File: src/rtl/flash_pkg.sv
// rtl/flash_pkg.sv - shared types, constants and store image for the flash read responder
package flash_pkg;

  localparam int DEF_ADDR_W = 23;
  localparam int DEF_DATA_W = 32;

  // Returned in place of store data when the requested address is past the end of the store
  localparam logic [31:0] ERR_WORD = 32'hDEAD_BEEF;

  typedef enum logic [1:0] {
    ST_IDLE   = 2'd0,
    ST_BUSY   = 2'd1,
    ST_FETCH  = 2'd2,
    ST_RETURN = 2'd3
  } state_e;

  // Contents of the word store: word 5 carries a fixed signature, every other word
  // carries its own index in the low half and the inverted index in the high half.
  function automatic logic [31:0] image_word(input logic [15:0] idx);
    if (idx == 16'd5) begin
      return 32'h1234_5678;
    end
    return {~idx, idx};
  endfunction

endpackage

File: src/rtl/flash_word_rom.sv
// rtl/flash_word_rom.sv - synchronous single-port read-only word store with registered output
module flash_word_rom
  import flash_pkg::*;
#(
  parameter int DEPTH  = 4096,
  parameter int DATA_W = DEF_DATA_W,
  parameter int IDX_W  = (DEPTH > 1) ? $clog2(DEPTH) : 1
) (
  input  logic              clk,
  input  logic              en,
  input  logic [IDX_W-1:0]  addr,
  output logic [DATA_W-1:0] rdata
);

  logic [DATA_W-1:0] rdata_q;
  logic [DATA_W-1:0] rdata_d;

  // Look up the addressed word only when a read is issued; otherwise hold the last word
  always_comb begin
    rdata_d = rdata_q;
    if (en) begin
      rdata_d = DATA_W'(image_word(16'(addr)));
    end
  end

  // Output register of the store; contents are constant so no reset is needed
  always_ff @(posedge clk) begin
    rdata_q <= rdata_d;
  end

  assign rdata = rdata_q;

endmodule

File: src/rtl/flash_read_responder.sv
// rtl/flash_read_responder.sv - fixed-latency read responder in front of a word store
module flash_read_responder
  import flash_pkg::*;
#(
  parameter int ADDR_W  = DEF_ADDR_W,
  parameter int DATA_W  = DEF_DATA_W,
  parameter int DEPTH   = 4096,
  parameter int LATENCY = 3
) (
  input  logic              clk,
  input  logic              reset,
  input  logic [ADDR_W-1:0] address,
  input  logic              read,
  output logic              waitrequest,
  output logic [DATA_W-1:0] readdata,
  output logic              readdatavalid,
  output logic              addr_error,
  output logic [15:0]       read_count
);

  localparam int              IDX_W    = (DEPTH > 1) ? $clog2(DEPTH) : 1;
  localparam logic [ADDR_W:0] LIMIT    = (ADDR_W + 1)'(DEPTH);
  localparam logic [3:0]      CNT_LOAD = 4'(LATENCY - 1);

  state_e            state_q, state_d;
  logic [3:0]        cnt_q, cnt_d;
  logic [ADDR_W-1:0] addr_q, addr_d;
  logic              waitrequest_q, waitrequest_d;
  logic [DATA_W-1:0] readdata_q, readdata_d;
  logic              readdatavalid_q, readdatavalid_d;
  logic              addr_error_q, addr_error_d;
  logic [15:0]       read_count_q, read_count_d;

  logic              out_of_range;
  logic              rom_en;
  logic [DATA_W-1:0] rom_rdata;

  // Range check on the latched address; the store only ever sees in-range indices
  assign out_of_range = ({1'b0, addr_q} >= LIMIT);

  // The store is addressed on the edge that enters FETCH, so its registered word
  // is ready during FETCH and is captured into readdata on the edge into RETURN.
  assign rom_en = (state_q == ST_BUSY) && (cnt_q == 4'd0) && !out_of_range;

  flash_word_rom #(
    .DEPTH  (DEPTH),
    .DATA_W (DATA_W),
    .IDX_W  (IDX_W)
  ) u_rom (
    .clk   (clk),
    .en    (rom_en),
    .addr  (addr_q[IDX_W-1:0]),
    .rdata (rom_rdata)
  );

  // Next-state and next-output logic; outputs are registered so they reflect the state entered
  always_comb begin
    state_d         = state_q;
    cnt_d           = cnt_q;
    addr_d          = addr_q;
    waitrequest_d   = 1'b0;
    readdata_d      = readdata_q;
    readdatavalid_d = 1'b0;
    addr_error_d    = 1'b0;
    read_count_d    = read_count_q;

    case (state_q)
      ST_IDLE: begin
        if (read) begin
          state_d       = ST_BUSY;
          addr_d        = address;
          cnt_d         = CNT_LOAD;
          waitrequest_d = 1'b1;
        end
      end
      ST_BUSY: begin
        waitrequest_d = 1'b1;
        if (cnt_q == 4'd0) begin
          state_d = ST_FETCH;
        end else begin
          cnt_d = cnt_q - 4'd1;
        end
      end
      ST_FETCH: begin
        state_d         = ST_RETURN;
        readdatavalid_d = 1'b1;
        addr_error_d    = out_of_range;
        readdata_d      = out_of_range ? DATA_W'(ERR_WORD) : rom_rdata;
        read_count_d    = read_count_q + 16'd1;
      end
      ST_RETURN: begin
        // A request seen here is left for the following IDLE cycle
        state_d = ST_IDLE;
      end
      default: begin
        state_d = ST_IDLE;
      end
    endcase
  end

  // State and output registers; reset abandons any transaction in flight
  always_ff @(posedge clk or negedge reset) begin
    if (!reset) begin
      state_q         <= ST_IDLE;
      cnt_q           <= 4'd0;
      addr_q          <= '0;
      waitrequest_q   <= 1'b0;
      readdata_q      <= '0;
      readdatavalid_q <= 1'b0;
      addr_error_q    <= 1'b0;
      read_count_q    <= 16'd0;
    end else begin
      state_q         <= state_d;
      cnt_q           <= cnt_d;
      addr_q          <= addr_d;
      waitrequest_q   <= waitrequest_d;
      readdata_q      <= readdata_d;
      readdatavalid_q <= readdatavalid_d;
      addr_error_q    <= addr_error_d;
      read_count_q    <= read_count_d;
    end
  end

  assign waitrequest   = waitrequest_q;
  assign readdata      = readdata_q;
  assign readdatavalid = readdatavalid_q;
  assign addr_error    = addr_error_q;
  assign read_count    = read_count_q;

endmodule

File: config.mk
export PLATFORM = asap7
export DESIGN_NAME = flash_read_responder
export DESIGN_NICKNAME = d
export VERILOG_FILES = /design/src/rtl/flash_pkg.sv /design/src/rtl/flash_word_rom.sv /design/src/rtl/flash_read_responder.sv
export SDC_FILE = /design/constraint.sdc
export NUM_CORES = 1
export LEC_CHECK = 0
export BUFFER_PORTS_ARGS = -buffer_cell BUFx4_ASAP7_75t_R
export CORE_MARGIN = 1
export CORE_UTILIZATION = 25
export CORNER = BC
export DETAILED_ROUTE_END_ITERATION = 16
export GPL_ROUTABILITY_DRIVEN = 1
export SLEW_MARGIN = 20
export SYNTH_ARGS = -nofsm -noshare
export SYNTH_HDL_FRONTEND = slang
export SYNTH_HIERARCHICAL = 1
export SYNTH_MINIMUM_KEEP_SIZE = 0
export SYNTH_SLANG_ARGS = --single-unit
File: constraint.sdc
# times in ps, capacitances in fF
create_clock -name clk -period 270 [get_ports clk]
set_clock_uncertainty 15 [all_clocks]
set_input_delay 13.5 -clock clk [delete_from_list [all_inputs] [get_ports clk]]
set_output_delay 13.5 -clock clk [all_outputs]
set_load 5 [all_outputs]
==> impl_metrics.json <==
{
  "status": "finished clean",
  "cp.required_ps": 306,
  "die_width_um": 18.6,
  "core_um2": 272,
  "cts.htree.levels": 3,
  "maxSlewHeadroom": 0.650,
  "final_antenna_net_count": 0,
  "leakagePower_uw": 0.0512,
  "m3_usage": 0.0982,
  "setup_tns_ps": 0,
  "slew_viol_final": 0,
  "num-nets-final": 742,
  "ys_seq_area_frac": 0.551,
  "final_common_cell": "INVx1",
  "drive_gt1_frac": 0.370,
  "port_buffers": 76,
  "drtPass1Iterations": 4,
  "rsz0062_at_grt": "no",
  "ys_types": 34,
  "grt_max_degree": 81,
  "sequentialPowerShare": 0.426,
  "fmax_mhz": 4340,
  "cts_tree": "done",
  "drc": 0,
  "synth_cells": 481,
  "grt_use_m4": 0.0208,
  "p_sw_frac": 0.368,
  "grt_overflow_total": 0,
  "wl_per_cell_um": 1.63,
  "cts_sinks": 106,
  "p_per_area_nw_per_um2": 21900,
  "num_io_pins": 77,
  "holdWs_ps": 6.33,
  "endpoint_kind": "register",
  "die_h_um": 18.6,
  "path_max_fanout": 8,
  "worstMarginPinSlew_ps": 112,
  "grt.total_usage": 0.0501,
  "vdd_drop_max_v": 0.00605,
  "syn_avg_cell_area_um2": 0.143,
  "dr.first_iter.drc_count": 66,
  "crit_path_start": "state_q[0]$_DFFE_PN0P_",
  "r2r-start": "state_q[0]$_DFFE_PN0P_",
  "start_kind": "register",
  "finalWirelength_mm": 1.38,
  "grt_first_pass_wirelength_mm": 2.20,
  "crit_arrival_ps": 267,
  "final_cell_mix": "INVx1, BUFx2, BUFx4, TIEHIx1, DFFASRHQNx1",
  "fillers": 1285,
  "power.share.clock": 0.166,
  "finalHoldViolations": 0,
  "maxCapViolCount": 0,
  "root_buffer": "BUFx4",
  "rows": 61,
  "gp_congestion": 0.520,
  "multi_input_area_um2": 23.9,
  "clkTransAtPathRegs_ps": 24,
  "p_sw_uw": 731,
  "post-route-cell-area_um2": 90.5,
  "clk_latency_ps": 51,
  "dpl.hpwl_um": 948,
  "antenna_cells": 0,
  "final-setup-viol-count": 0,
  "grt_use_m2": 0.115,
  "ys_warn_count": 33,
  "grt_pass1_vias": 4410,
  "clockBufferDepth": 2,
  "start_util": 0.253,
  "period_needed_ps": 230,
  "post_dp_cell_area_um2": 82.1,
  "synth_seq_cells": 106,
  "dieArea_um2": 345,
  "num_vias": 4774,
  "min_from": "read",
  "syn-cell-area_um2": 68.8,
  "critical_path_class": "register to register",
  "p_int_uw": 1260,
  "min_period_over_period": 0.854,
  "viasPerCell": 5.66,
  "area_growth_pct": 31.6,
  "grt_busiest_layer": "M2",
  "register_area_um2": 37.9,
  "combPwrFrac": 0.408,
  "cts_made_buffers": 9,
  "hp-class": "input pin to register"
}
## cells in the mapped netlist
cell / number / share of area
AO21x1: 42 / 0.053
INVx1: 104 / 0.066
AND4x1: 3 / 0.0045
AND5x1: 2 / 0.0034
OA21x2: 45 / 0.067
AO221x1: 1 / 0.0021
TIELOx1: 1 / 0.00064
OR4x1: 3 / 0.0045
DFFASRHQNx1: 80 / 0.44
AND3x1: 14 / 0.018
AND2x2: 15 / 0.019
OR3x2: 1 / 0.0015
XNOR2x2: 10 / 0.023
OR5x1: 5 / 0.0085
XNOR2x1: 5 / 0.013
AO32x1: 3 / 0.0051
DFFHQNx1: 26 / 0.11
AOI211x1: 1 / 0.0025
BUFx2: 23 / 0.024
NOR2x1: 17 / 0.022
TIEHIx1: 2 / 0.0013
BUFx3: 2 / 0.0025
OR4x2: 1 / 0.0017
OAI21x1: 10 / 0.017
OR3x4: 1 / 0.0019
AOI21x1: 1 / 0.0017
NAND2x1: 15 / 0.019
OR2x2: 4 / 0.0051
AOI22x1: 2 / 0.0042
AO22x2: 1 / 0.0021
NAND3x1: 1 / 0.0023
BUFx6f: 2 / 0.0042
OR3x1: 36 / 0.046
INVx2: 2 / 0.0017
## registers in the layout, indices dropped and copies added (netlist names)
name	cells
read_count	16
waitrequest	1
u_rom/rdata	26
addr_q	23
cnt_q	4
state_q	2
readdata	32
addr_error	1
readdatavalid	1
## final cells by class
type,instances,area share
clock buffers,9,0.0101
well taps,122,0.0393
multi-input cells,239,0.264
repair buffers,171,0.165
flip-flops and latches,106,0.419
clock inverters,7,0.0106
tie cells,83,0.0401
inverters,106,0.0516
## layer usage
metal / wire length, um / up-vias
M4: 92 / 41
M3: 660 / 174
M5: 27 / 0
M1: - / 1899
M2: 596 / 2660
M7: 0 / -
M6: 0 / 0
## worst max-delay path, cell delays in order, from the launching register on
cell	delay, ps
DFFASRHQNx1	57
INVx2	18
AND2x2	24
AND3x1	26
INVx1	15
OR5x1	51
OA21x2	23
## power by group through the flow
stage | Combinational [uW] | Clock (uW) | Sequential (uW)
2_1_floorplan | 570 | 0 | 858
3_3_place_gp | 740 | 0 | 866
3_5_place_dp | 740 | 0 | 868
4_1_cts | 814 | 339 | 847
5_1_grt | 853 | 354 | 855
6_report | 810 | 330 | 847
## kinds of logic (layout without fill, tap and decap cells)
logic type,count (synthesis),in the layout,share of synthesized area
AO/OA/AOI/OAI,106,106,0.155
buffers and inverters,133,293,0.0990
XOR/XNOR,15,15,0.0360
flip-flops,106,106,0.551
AND/OR/NAND/NOR,118,118,0.157
other,3,83,0.00191
## metrics by stage
stage / utilization / total power, uW / instances / setup slack, ps
2_1_floorplan: - / 1430 / 561 / 26.8
3_3_place_gp: 0.302 / 1610 / 739 / 39.3
3_5_place_dp: 0.302 / 1610 / 739 / 37.8
4_1_cts: 0.332 / 2000 / 842 / 40.5
5_1_grt: 0.333 / 2060 / 843 / 32.3
6_report: 0.333 / 1990 / 843 / 39.5
## worst paths after layout
check / end / slack (ps) / depth (start not counted)
worst max register to register: u_rom/rdata[2]$_SDFFCE_PP0P_ / 40 / 6
worst min register to register: u_rom/rdata[30]$_SDFFCE_PP0P_ / 22 / 1
worst max-delay path: u_rom/rdata[2]$_SDFFCE_PP0P_ / 40 / 6
max in group asynchronous: addr_q[16]$_DFFE_PN0P_ / 190 / 6
min in group asynchronous: readdatavalid$_DFF_PN0_ / 12 / 6
worst min-delay path: state_q[0]$_DFFE_PN0P_ / 6 / 5
## timing repair
item | in CTS | in global routing
hold buffers | 87 | 1
endpoints found under the hold margin | 104 | 3
setup buffers | 0 | 0
(Power assumes the default switching activity.)
